--- src/rtl/mode1_max_reduce_pkg.sv ---
// Shared FP16 layout constants and the non-IEEE ordering helpers used by every
// comparator of the max-reduction front end.
package mode1_max_reduce_pkg;

    localparam int DATAWIDTH = 16;
    localparam int MANTISSA  = 10;
    localparam int EXPONENT  = 5;
    localparam int LANES     = 8;

    // Signed ordering key: zero exponent flushes to 0 (so +0, -0 and subnormals tie),
    // Inf/NaN encodings keep their raw magnitude and order as ordinary values.
    function automatic logic signed [DATAWIDTH:0] fp_key(input logic [DATAWIDTH-1:0] x);
        logic signed [DATAWIDTH:0] mag;
        mag = $signed({2'b00, x[DATAWIDTH-2:0]});
        if (x[MANTISSA +: EXPONENT] == '0) begin
            return '0;
        end
        return x[DATAWIDTH-1] ? -mag : mag;
    endfunction

    // The left operand survives unless the right one is strictly greater.
    function automatic logic [DATAWIDTH-1:0] fp_max(input logic [DATAWIDTH-1:0] left,
                                                    input logic [DATAWIDTH-1:0] right);
        return (fp_key(right) > fp_key(left)) ? right : left;
    endfunction

endpackage

--- src/rtl/mode1_max_reduce_max_tree_8.sv ---
// Combinational 3-level compare tree, 8 lanes -> 1. Left inputs are always the
// lower-lane group, so the lowest lane holding the maximum wins.
module mode1_max_reduce_max_tree_8
    import mode1_max_reduce_pkg::*;
(
    input  logic [LANES*DATAWIDTH-1:0] i_lanes,
    output logic [DATAWIDTH-1:0]       o_max
);

    logic [DATAWIDTH-1:0] w_l1 [4];
    logic [DATAWIDTH-1:0] w_l2 [2];

    for (genvar g = 0; g < 4; g++) begin : g_level1
        assign w_l1[g] = fp_max(i_lanes[(2*g)*DATAWIDTH   +: DATAWIDTH],
                                i_lanes[(2*g+1)*DATAWIDTH +: DATAWIDTH]);
    end

    assign w_l2[0] = fp_max(w_l1[0], w_l1[1]);
    assign w_l2[1] = fp_max(w_l1[2], w_l1[3]);
    assign o_max   = fp_max(w_l2[0], w_l2[1]);

endmodule

--- src/rtl/mode1_max_reduce.sv ---
// Streaming max-reduction front end: registered 8->1 tree (S1) feeding a running
// accumulator (S2); one scalar result per vector with a valid/ready handshake.
module mode1_max_reduce
    import mode1_max_reduce_pkg::*;
#(
    parameter int BEAT_W = 8
) (
    input  logic                 clk,
    input  logic                 reset,
    input  logic                 in_valid,
    output logic                 in_ready,
    input  logic                 in_last,
    input  logic [DATAWIDTH-1:0] in_data0,
    input  logic [DATAWIDTH-1:0] in_data1,
    input  logic [DATAWIDTH-1:0] in_data2,
    input  logic [DATAWIDTH-1:0] in_data3,
    input  logic [DATAWIDTH-1:0] in_data4,
    input  logic [DATAWIDTH-1:0] in_data5,
    input  logic [DATAWIDTH-1:0] in_data6,
    input  logic [DATAWIDTH-1:0] in_data7,
    output logic                 out_valid,
    input  logic                 out_ready,
    output logic [DATAWIDTH-1:0] out_max,
    output logic [BEAT_W-1:0]    out_beats,
    output logic                 overflow
);

    localparam logic [BEAT_W-1:0] CNT_MAX = '1;

    logic [LANES*DATAWIDTH-1:0] w_lanes;
    logic [DATAWIDTH-1:0]       w_tree_max;
    logic [DATAWIDTH-1:0]       w_acc_next;
    logic                       w_accept;

    logic                 r_busy;
    logic                 r_first_in;
    logic [BEAT_W-1:0]    r_beat_cnt;
    logic                 r_overflow;
    logic                 r_s1_valid;
    logic [DATAWIDTH-1:0] r_s1_max;
    logic                 r_s1_first;
    logic                 r_s1_last;
    logic [DATAWIDTH-1:0] r_acc;
    logic                 r_out_valid;
    logic [DATAWIDTH-1:0] r_out_max;
    logic [BEAT_W-1:0]    r_out_beats;

    assign w_lanes  = {in_data7, in_data6, in_data5, in_data4,
                       in_data3, in_data2, in_data1, in_data0};
    assign w_accept = in_valid & ~r_busy;

    mode1_max_reduce_max_tree_8 u_tree (
        .i_lanes (w_lanes),
        .o_max   (w_tree_max)
    );

    // Accumulator is the left operand, so an equal later beat never replaces it.
    assign w_acc_next = r_s1_first ? r_s1_max : fp_max(r_acc, r_s1_max);

    // NOTE: S1 payload is only ever consumed under r_s1_valid, so it carries no reset
    // and loads only on an accepted beat (idle lanes are never sampled).
    always_ff @(posedge clk) begin
        if (w_accept) begin
            r_s1_max   <= w_tree_max;
            r_s1_first <= r_first_in;
            r_s1_last  <= in_last;
        end
    end

    // NOTE: all state updates are non-blocking so every term reads pre-edge values.
    always_ff @(posedge clk) begin
        if (reset) begin
            r_busy      <= 1'b0;
            r_first_in  <= 1'b1;
            r_beat_cnt  <= '0;
            r_overflow  <= 1'b0;
            r_s1_valid  <= 1'b0;
            r_acc       <= '0;
            r_out_valid <= 1'b0;
            r_out_max   <= '0;
            r_out_beats <= '0;
        end else begin
            r_s1_valid <= w_accept;

            if (w_accept) begin
                r_first_in <= in_last;
                if (in_last) begin
                    r_busy <= 1'b1;
                end
                if (r_first_in) begin
                    r_beat_cnt <= BEAT_W'(1);
                end else if (r_beat_cnt == CNT_MAX) begin
                    r_overflow <= 1'b1;
                end else begin
                    r_beat_cnt <= r_beat_cnt + 1'b1;
                end
            end

            if (r_s1_valid) begin
                r_acc <= w_acc_next;
                if (r_s1_last) begin
                    r_out_valid <= 1'b1;
                    r_out_max   <= w_acc_next;
                    r_out_beats <= r_beat_cnt;
                end
            end

            // in_ready returns together with out_valid falling.
            if (r_out_valid && out_ready) begin
                r_out_valid <= 1'b0;
                r_busy      <= 1'b0;
            end
        end
    end

    assign in_ready  = ~r_busy;
    assign out_valid = r_out_valid;
    assign out_max   = r_out_max;
    assign out_beats = r_out_beats;
    assign overflow  = r_overflow;

endmodule

--- config.mk ---
export PLATFORM = asap7
export DESIGN_NAME = mode1_max_reduce
export DESIGN_NICKNAME = d
export VERILOG_FILES = /design/src/rtl/mode1_max_reduce_pkg.sv /design/src/rtl/mode1_max_reduce_max_tree_8.sv /design/src/rtl/mode1_max_reduce.sv
export SDC_FILE = /design/constraint.sdc
export NUM_CORES = 1
export LEC_CHECK = 0
export CAP_MARGIN = 20
export CELL_PAD_IN_SITES_DETAIL_PLACEMENT = 1
export CELL_PAD_IN_SITES_GLOBAL_PLACEMENT = 1
export CORE_ASPECT_RATIO = 1.4
export CORE_UTILIZATION = 46
export CORNER = WC
export CTS_CLUSTER_DIAMETER = 30
export DETAILED_ROUTE_END_ITERATION = 10
export DONT_BUFFER_PORTS = 1
export PLACE_DENSITY_LB_ADDON = 0.1
export SETUP_SLACK_MARGIN = 2.0
export SLEW_MARGIN = 10
export SYNTH_ARGS = -nofsm -noshare
export SYNTH_HDL_FRONTEND = slang
export SYNTH_HIERARCHICAL = 1
export SYNTH_MINIMUM_KEEP_SIZE = 0
export SYNTH_SLANG_ARGS = --single-unit
--- constraint.sdc ---
# times in ps, capacitances in fF
create_clock -name clk -period 1890 [get_ports clk]
set_input_delay 189 -clock clk [delete_from_list [all_inputs] [get_ports clk]]
set_output_delay 189 -clock clk [all_outputs]
set_load 3 [all_outputs]
==> qor.csv, run 1 <==
stage,metric,value,unit
cells_and_area,final_core_util,0.4755,
logic_synthesis,synth_seq_cells,71,
logic_synthesis,yosys-top-cells-area,"DFFHQNx1, AO21x1, OA211x2",
drt,m3_length,4.374,mm
logic_synthesis,synth_top_cell_by_area,DFFHQNx1,
floorplanning,fp.dieH,31.08,um
cells_and_area,syn_to_final_growth,2.540,%
drt,ant_nets,0,
logic_synthesis,ys_seq_area_frac,0.07452,
pwr,p_int,0.2710,mW
global_route,overflow,0,
global_route,groute.usage.overall,0.1276,
global_route,grt_pass1_vias,22230,
pwr,combPwrFrac,0.827,
setup_path,critPathLaunchType,primary input,
cells_and_area,diodes,0,
logic_synthesis,synth_cell_types,51,
drt,routed-wl-m4,515,um
clock_tree,numCtsBuffers,9,
logic_synthesis,synth_common_cells,"AO21x1, BUFx2, OA211x2, INVx1, OR3x1",
floorplanning,rows,107,
logic_synthesis,syn_area,277.8,um^2
setup_path,critPathRequiredTime,1959,ps
place,post-place-ws,-40.59,ps
logic_synthesis,yosys_most_used_dff,DFFHQNx1,
setup_path,crit_arrival,1924,ps
hold_path,hold_path_class,reg -> reg,
pwr,vdd_drop_max,0.001038,V
job,maxCapViolations,0,
timing,worst-slew-pin-transition,253.6,ps
cells_and_area,final.fill_count,4245,
drt,drt_iter0_drc,564,
clock_tree,cts_buffer_depth,2,
timing,finalSetupViolations,0,
timing,fmax,539.3,MHz
clock_tree,cts_tree,done,
clock_tree,insertion_delay,77,ps
setup_path,endpoint_kind,flop,
drt,drt-m2-wl,2.705,mm
timing,skew,4.312,ps
logic_synthesis,avgSynthCellArea,0.1136,um^2
clock_tree,root_buffer,BUFx8,
floorplanning,die_x,22.77,um
clock_tree,cts_htree_levels,3,
pwr,seqPwrFrac,0.115,
timing,tns,0,ps
place,gp_congestion,0.6165,
setup_path,path_max_fanout,17,
place,io_buffers,0,
pwr,switchingPower,0.2209,mW
timing,setup_ws,35.73,ps
floorplanning,die_area,707.6,um^2
global_route,grt_pass1_wl,11.80,mm
place,hpwl,6.509,mm
drt,drt-wirelength-per-cell,2.906,um
pwr,powerDensity,1737,nW/um^2
timing,max_slew_margin,0.2075,
setup_path,slowest_delay,90,ps
logic_synthesis,yosys_warnings,33,
floorplanning,core-area,599.1,um^2
cells_and_area,drive_above_1_share,0.3885,
timing,grt_setup_unrepaired,no,
clock_tree,hold_buffers,0,
pwr,p_sw_frac,0.4463,
clock_tree,clock-sinks,71,
setup_path,slowest_stage,AO221x2,
pwr,power_leakage,2992,nW
hold_path,holdPathStages,1,
logic_synthesis,synth.most_common_cell,AO21x1,
logic_synthesis,ys_async_sr_fraction,0,
setup_path,rr_worst_depth,10,
timing,fin_crit,1854,ps
pwr,clkPwrFrac,0.057,
logic_synthesis,synth_cells,2445,
timing,finalHoldViolCount,0,
run_status,status,finished clean,
clock_tree,clk_pin_slew_worst_paths,25,ps
drt,wirelength,7.765,mm
logic_synthesis,synthesis.nets,2578,
floorplanning,start_util,0.4638,
timing,timing.final.crit_share,0.9811,
timing,final_max_slew_viol_count,0,
drt,route.detailed.drc,0,
floorplanning,io-pin-count,160,
setup_path,path_class,in -> reg,
drt,first_pass_iters,4,
cells_and_area,fin_nets,2586,
global_route,grt_max_degree,54,
logic_synthesis,synth_top_area_frac,0.07452,
drt,vias_per_cell,8.833,
drt,vias,23600,
kinds of logic after synthesis:
group | count (synthesis) | share of synthesized area
XOR/XNOR | 166 | 0.09599
AO/OA/AOI/OAI | 883 | 0.3911
AND/OR/NAND/NOR | 966 | 0.3419
adder cells (fa/ha/maj) | 18 | 0.008502
flip-flops | 71 | 0.07452
buffers and inverters | 341 | 0.08796
final cells by class:
| type | instances | area, um^2 | share of cell area |
|---|---|---|---|
| Multi-Input combinational cell | 2033 | 233.2 | 0.8185 |
| Sequential cell | 71 | 20.70 | 0.07268 |
| Timing Repair Buffer | 200 | 16.34 | 0.05737 |
| Tap cell | 214 | 6.240 | 0.02190 |
| Inverter | 138 | 6.036 | 0.02119 |
| Clock buffer | 10 | 1.648 | 0.005783 |
| Clock inverter | 6 | 0.7436 | 0.002610 |
per-layer routing:
layer / track usage / vias to the layer above / part of all wire
M7: 0 / - / 0
M2: 0.2543 / 13330 / 0.35
M3: 0.3085 / 988 / 0.56
M4: 0.02537 / 141 / 0.066
M6: 0 / 0 / 0
M5: 0.01715 / 0 / 0.022
M1: - / 9140 / -
what timing repair did:
action                                  in CTS  in global routing
endpoints found under the setup margin       0                 12
resized for setup                            0                  2
setup buffers                                0                  1
worst paths after layout:
path | start | endpoint | slack, ps
max | in_data6[2] | r_s1_max[15] | 36
min reg2reg | overflow | overflow | 82
min | overflow | overflow | 82
max reg2reg | r_s1_max[14] | r_acc[2] | 1032
flip-flops by register name (all words and copies together), names as in the netlist:
name	count
r_s1_max	16
r_s1_first	1
out_max	16
r_acc	16
r_first_in	1
r_s1_last	1
out_valid	1
r_beat_cnt	8
r_busy	1
r_s1_valid	1
overflow	1
out_beats	8
power groups by stage:
stage                     clock [mW]  combinational (mW)  sequential [mW]
after floorplan                    0               0.371           0.0531
after global placement             0               0.402           0.0581
after global routing          0.0298               0.427           0.0577
final                         0.0283               0.409           0.0571
after detailed placement           0               0.407           0.0582
after CTS                     0.0286               0.408           0.0570
stage by stage:
stage          std cells  total power, mW  hold slack [ps]  instance area (um^2)
3_3_place_gp        2655           0.4604            79.29                 282.3
5_1_grt             2672           0.5141            86.26                 284.9
2_1_floorplan       2445           0.4245            76.29                 278.7
6_report            2672           0.4948            81.81                 284.9
3_5_place_dp        2655           0.4651            82.15                 282.3
4_1_cts             2671           0.4938            82.44                 284.7
worst max-delay path: cells and delay by family:
kind	cells	cell delay (ps)
compound gates	17	920
simple gates	11	590
buf+inv	2	106
xor+xnor	2	102
placed cells by master (no fill, tap or decap), types with 15 or more instances in the layout:
cell	instances
OAI21x1	81
NOR3x1	40
DFFHQNx1	71
AOI21x1	116
OR4x1	114
NAND3x1	40
AO31x2	18
NAND2x1	127
AO211x2	15
BUFx6f	21
OA31x2	35
AND4x1	49
AOI22x1	27
OA211x2	139
XNOR2x2	101
OR3x1	136
AOI211x1	39
BUFx2	164
MAJx2	18
BUFx3	16
AO21x1	193
NOR2x1	100
AND2x2	114
AND3x1	109
OR5x1	34
AO22x1	20
XOR2x2	62
OR2x2	76
OA21x2	117
AO221x1	27
INVx1	138
No activity file was read; power rests on OpenSTA's default activity.
==> run 2: changes to the inputs <==
- CORE_ASPECT_RATIO: 1.4 -> 0.8
- SETUP_SLACK_MARGIN: 2.0 -> default
==> run 2 against run 1 <==
Compared with the run above: largest power group unchanged; register-to-register slack improved by 6 ps; critical endpoint is now r_s1_max[8]; sequential share of layout area about the same; clock power increased by 11%; count of clock-buffer cells in the layout decreased by 1; highest routed layer unchanged; first-iteration DRC count increased by 18%; cell count decreased by 1.4%; sequential power about the same.
==> qor.csv, run 2 (synthesis results as in run 1) <==
stage,metric,value,unit,change
clock_tree,cts_buffer_depth,2,,unchanged
setup_path,slowest_stage,OR4x1,,
clock_tree,root_buffer,BUFx8,,
clock_tree,hold_buffers,0,,unchanged
setup_path,crit_arrival,1912,ps,-12 ps
global_route,overflow,0,,unchanged
timing,fmax,543.2,MHz,+0.72%
setup_path,critical_path.top_delay_family,compound AO/OA/AOI/OAI gates,,
cells_and_area,diodes,0,,unchanged
clock_tree,cts_htree_levels,3,,unchanged
cells_and_area,final_cell_mix,"AO21x1, OA211x2, INVx1",,
cells_and_area,drive_above_1_share,0.3816,,-0.006948
setup_path,cp_num_buf_inv,4,,+2
timing,grt_setup_unrepaired,no,,
drt,wirelength,7.691,mm,-0.95%
clock_tree,numCtsBuffers,9,,unchanged
clock_tree,ctsResizeCount,0,,unchanged
floorplanning,core-area,599.9,um^2,+0.15%
hold_path,holdPathStages,1,,unchanged
drt,m3_length,3.554,mm,-19%
setup_path,critPathRequiredTime,1961,ps,+2 ps
setup_path,path_class,in -> reg,,
timing,final_max_slew_viol_count,0,,unchanged
global_route,groute.usage.overall,0.1254,,-0.002200
drt,ant_nets,0,,unchanged
place,gp_congestion,0.6130,,-0.57%
pwr,vdd_drop_max,0.001101,V,+6.1%
timing,timing.final.crit_share,0.9741,,-0.007046
cells_and_area,syn_to_final_growth,2.005,%,
cells_and_area,final.fill_count,4251,,+0.14%
clock_tree,cts_setup_buffers,0,,unchanged
place,hpwl,6.324,mm,-2.8%
clock_tree,cts_tree,done,,
clock_tree,clock-sinks,71,,unchanged
floorplanning,start_util,0.4631,,-0.0006764
setup_path,cpMostUsedCell,AO21x1,,
timing,finalSetupViolations,0,,unchanged
timing,fin_crit,1841,ps,-13.32 ps
drt,route.detailed.drc,0,,unchanged
hold_path,min_from,overflow,,
global_route,grt_pass1_wl,11.74,mm,-0.47%
hold_path,hold_path_class,reg -> reg,,
setup_path,regToRegSetupSlack,1037,ps,+6 ps
floorplanning,fp.dieH,23.98,um,-23%
drt,routed-wl-m4,663,um,+29%
setup_path,r2r-end,r_acc[4],,
timing,max_slew_margin,0.2948,,+0.08733
cells_and_area,final_common_cell,AO21x1,,
floorplanning,die_x,29.48,um,+29%
setup_path,rr_worst_depth,10,,unchanged
clock_tree,clk_pin_slew_worst_paths,29,ps,+4 ps
timing,finalHoldViolCount,0,,unchanged
job,maxCapViolations,0,,unchanged
run_status,status,finished clean,,
setup_path,reg2reg_from,r_acc[10],,
cells_and_area,fin_nets,2560,,-1.0%
drt,vias_per_cell,9.148,,+3.6%
pwr,p_total,0.4986,mW,+0.77%
global_route,grt_pass1_vias,21710,,-2.3%
pwr,power_leakage,2965,nW,-0.90%
place,io_buffers,0,,unchanged
floorplanning,die_area,706.9,um^2,-0.11%
timing,worst-slew-pin-transition,225.7,ps,-27.95 ps
drt,drt_iter0_drc,665,,+18%
setup_path,path_max_fanout,22,,+5
global_route,grt_max_degree,54,,unchanged
setup_path,critPathLaunchType,primary input,,
timing,holdWs,78.04,ps,-3.773 ps
clock_tree,insertion_delay,80,ps,+3 ps
hold_path,hold_end,overflow,,
setup_path,endpoint_kind,flop,,
timing,skew,5.560,ps,+1.249 ps
drt,first_pass_iters,4,,unchanged
pwr,powerDensity,1760,nW/um^2,+1.3%
drt,vias,24100,,+2.1%
floorplanning,io-pin-count,160,,unchanged
drt,drt-wirelength-per-cell,2.919,um,+0.44%
floorplanning,rows,81,,-24%
setup_path,cp.depth,33,,+3.1%
drt,drt-m2-wl,3.282,mm,+21%
setup_path,slowest_delay,91,ps,about the same
-- run 2: changes by cell type in the layout (fill, tap and decap cells not counted) --
cell,change
INVx3,-3
INVx6,+2
AND2x2,+1
CKINVDCx8,+2
INVx5,-1
AND2x4,-1
BUFx2,-27
AND4x1,+1
AND4x2,-1
CKINVDCx5p33,+1
-- run 2: report_power, final --
group / total (mW) / switching (mW) / internal (mW)
clock: 0.0314 / 0.0163 / 0.0151
combinational: 0.410 / 0.197 / 0.210
sequential: 0.0573 / 0.0108 / 0.0463
total: 0.499 / 0.224 / 0.272
-- run 2: routing by layer --
layer	GRT usage	up-vias	share of wire
M1	-	9090	-
M2	0.3254	13630	0.43
M3	0.2408	1235	0.46
M4	0.02431	148	0.086
M5	0.01909	0	0.025
M6	0	0	0
M7	0	-	0
-- run 2: worst max path at each step --
stage / to / startpoint
after floorplan: r_s1_max[5] / in_data2[0]
after global placement: r_s1_max[2] / in_data0[3]
after detailed placement: r_s1_max[8] / in_data0[3]
after CTS: r_s1_max[8] / in_data0[3]
after global routing: r_s1_max[10] / in_data3[3]
final: r_s1_max[8] / in_data3[3]
-- run 2: area by class of cell --
type	instances	area [um^2]	share of cell area
flip-flops and latches	71	20.70	0.07306
clock buffers	9	1.575	0.005556
repair buffers	174	14.45	0.05099
clock inverters	7	1.618	0.005711
inverters	138	6.036	0.02130
well taps	203	5.919	0.02089
multi-input cells	2033	233.1	0.8225
-- run 2: through the flow --
stage	cell area, um^2	utilization	TNS [ps]	worst slack, ps	cells
after global placement	279.9	0.4666	0	2.786	2617
after detailed placement	279.9	0.4666	-189.3	-15.21	2617
after global routing	283.4	0.4724	0	3.123	2635
final	283.4	0.4724	0	49.04	2635
after floorplan	278.7	-	-115.9	-11.95	2445
after CTS	283.1	0.4719	0	65.17	2633
==> run 3: changes to the inputs <==
- CTS_BUF_LIST: default -> BUFx16f_ASAP7_75t_R
==> run 3 against run 2 <==
Compared with the run above: critical path type unchanged; non-clock buffer count up 2; cell area rose by 0.56%; global-route usage is essentially flat.
==> qor.csv, run 3 (synthesis results as in run 1) <==
stage,metric,value,unit,change
run_status,status,finished clean,,
cells_and_area,drive_above_1_share,0.3829,,+0.001330
setup_path,crit_arrival,1892,ps,-20 ps
setup_path,endpoint_kind,flop,,
floorplanning,core-area,599.9,um^2,unchanged
setup_path,critPathRequiredTime,1946,ps,-15 ps
drt,drt_iter0_drc,646,,-2.9%
place,hpwl,6.324,mm,unchanged
floorplanning,rows,81,,unchanged
clock_tree,cts_buffer_depth,2,,unchanged
setup_path,slowest_stage,OR5x1,,
timing,finalHoldViolCount,0,,unchanged
drt,m3_length,3.553,mm,about the same
clock_tree,numCtsBuffers,9,,unchanged
pwr,vdd_drop_max,0.001194,V,+8.4%
timing,grt_setup_unrepaired,no,,
global_route,grt_pass1_vias,21710,,unchanged
clock_tree,clock-sinks,71,,unchanged
floorplanning,start_util,0.4631,,unchanged
drt,vias_per_cell,9.137,,-0.11%
setup_path,path_class,in -> reg,,
timing,fin_crit,1836,ps,-5.199 ps
timing,worst-slew-pin-transition,223.7,ps,-2.011 ps
cells_and_area,syn_to_final_growth,2.571,%,
drt,wirelength,7.687,mm,about the same
clock_tree,cts_tree,done,,
clock_tree,clk_pin_slew_worst_paths,18,ps,-10 ps
global_route,grt_pass1_wl,11.74,mm,about the same
timing,max_slew_margin,0.3011,,+0.006284
pwr,powerDensity,1806,nW/um^2,+2.7%
pwr,power_leakage,3008,nW,+1.5%
drt,ant_nets,0,,unchanged
floorplanning,die_area,706.9,um^2,unchanged
place,io_buffers,0,,unchanged
cells_and_area,diodes,0,,unchanged
cells_and_area,fin_nets,2562,,+0.078%
drt,vias,24100,,-0.037%
floorplanning,die_x,29.48,um,unchanged
drt,first_pass_iters,4,,unchanged
timing,skew,5.132,ps,-0.4279 ps
drt,routed-wl-m4,676,um,+2.0%
clock_tree,cts_htree_levels,3,,unchanged
timing,final_max_slew_viol_count,0,,unchanged
job,maxCapViolations,0,,unchanged
cells_and_area,final_core_util,0.4750,,+0.002625
clock_tree,root_buffer,BUFx16f,,
hold_path,hold_path_class,reg -> reg,,
timing,timing.final.crit_share,0.9713,,-0.002751
drt,route.detailed.drc,0,,unchanged
global_route,groute.usage.overall,0.1255,,about the same
setup_path,path_max_fanout,21,,-4.5%
floorplanning,io-pin-count,160,,unchanged
global_route,grt_max_degree,54,,unchanged
global_route,overflow,0,,unchanged
cells_and_area,finalNonFillerCells,2637,,+0.076%
drt,drt-m2-wl,3.267,mm,-0.46%
place,place_inst,2617,,unchanged
drt,drt-wirelength-per-cell,2.915,um,-0.13%
cells_and_area,final_common_cell,AO21x1,,
place,gp_congestion,0.6130,,unchanged
setup_path,critPathLaunchType,primary input,,
clock_tree,insertion_delay,67,ps,-13 ps
cells_and_area,final.fill_count,4250,,-0.024%
floorplanning,fp.dieH,23.98,um,unchanged
cells_and_area,final_cell_mix,"AO21x1, OA211x2, INVx1",,
setup_path,slowest_delay,78,ps,-14 ps
timing,fmax,544.7,MHz,+0.28%
timing,finalSetupViolations,0,,unchanged
setup_path,cpMostUsedCell,OR4x1,,
==> run 3: final cells by class <==
class / count / area, um^2 / share of cell area
Sequential cell: 71 / 20.70 / 0.07265
Multi-Input combinational cell: 2033 / 233.1 / 0.8181
Tap cell: 203 / 5.919 / 0.02077
Clock inverter: 7 / 1.618 / 0.005679
Clock buffer: 9 / 2.887 / 0.01013
Inverter: 138 / 6.036 / 0.02118
Timing Repair Buffer: 176 / 14.68 / 0.05152
==> run 3: through the flow <==
| step | power [mW] | setup slack (ps) | setup TNS (ps) | instance area [um^2] | hold slack (ps) |
|---|---|---|---|---|---|
| finish | 0.5147 | 54.24 | 0 | 285.0 | 78.44 |
| global route | 0.5349 | 3.080 | 0 | 285.0 | 83.23 |
| CTS | 0.5128 | 50.07 | 0 | 284.4 | 78.98 |
| detailed placement | 0.4653 | -15.21 | -189.3 | 279.9 | 78.37 |
| global placement | 0.4605 | 2.786 | 0 | 279.9 | 77.75 |
| floorplan | 0.4245 | -11.95 | -115.9 | 278.7 | 76.29 |
==> run 3: final timing paths <==
kind                     from          end  slack (ps)  depth (start not counted)
hold reg to reg      overflow     overflow          78                          1
setup / recovery  in_data0[3]  r_s1_max[8]          54                         34
hold / removal       overflow     overflow          78                          1
setup reg to reg    r_acc[10]     r_acc[5]        1038                         10
==> run 3: where the power goes <==
group / total (mW) / internal, mW / switching (mW)
Sequential: 0.0575 / 0.0466 / 0.0107
Combinational: 0.411 / 0.211 / 0.197
Clock: 0.0467 / 0.0279 / 0.0186
==> run 3: what timing repair did <==
item	CTS	global route
setup buffers	0	2
hold buffers	0	0
gates resized for setup	0	2
endpoints found under the setup margin	0	14
==> run 3: critical path: cells and delay by family <==
family / cells / cell delay [ps]
buffers and inverters: 6 / 280
AO/OA/AOI/OAI: 16 / 721
AND/OR/NAND/NOR: 12 / 686
==> run 3: metal layers <==
metal	vias to the layer above	track usage	share of wire
M1	9094	-	-
M2	13610	0.3252	0.43
M3	1237	0.2408	0.46
M4	150	0.02530	0.088
M5	0	0.01892	0.025
M6	0	0	0
M7	-	0	0
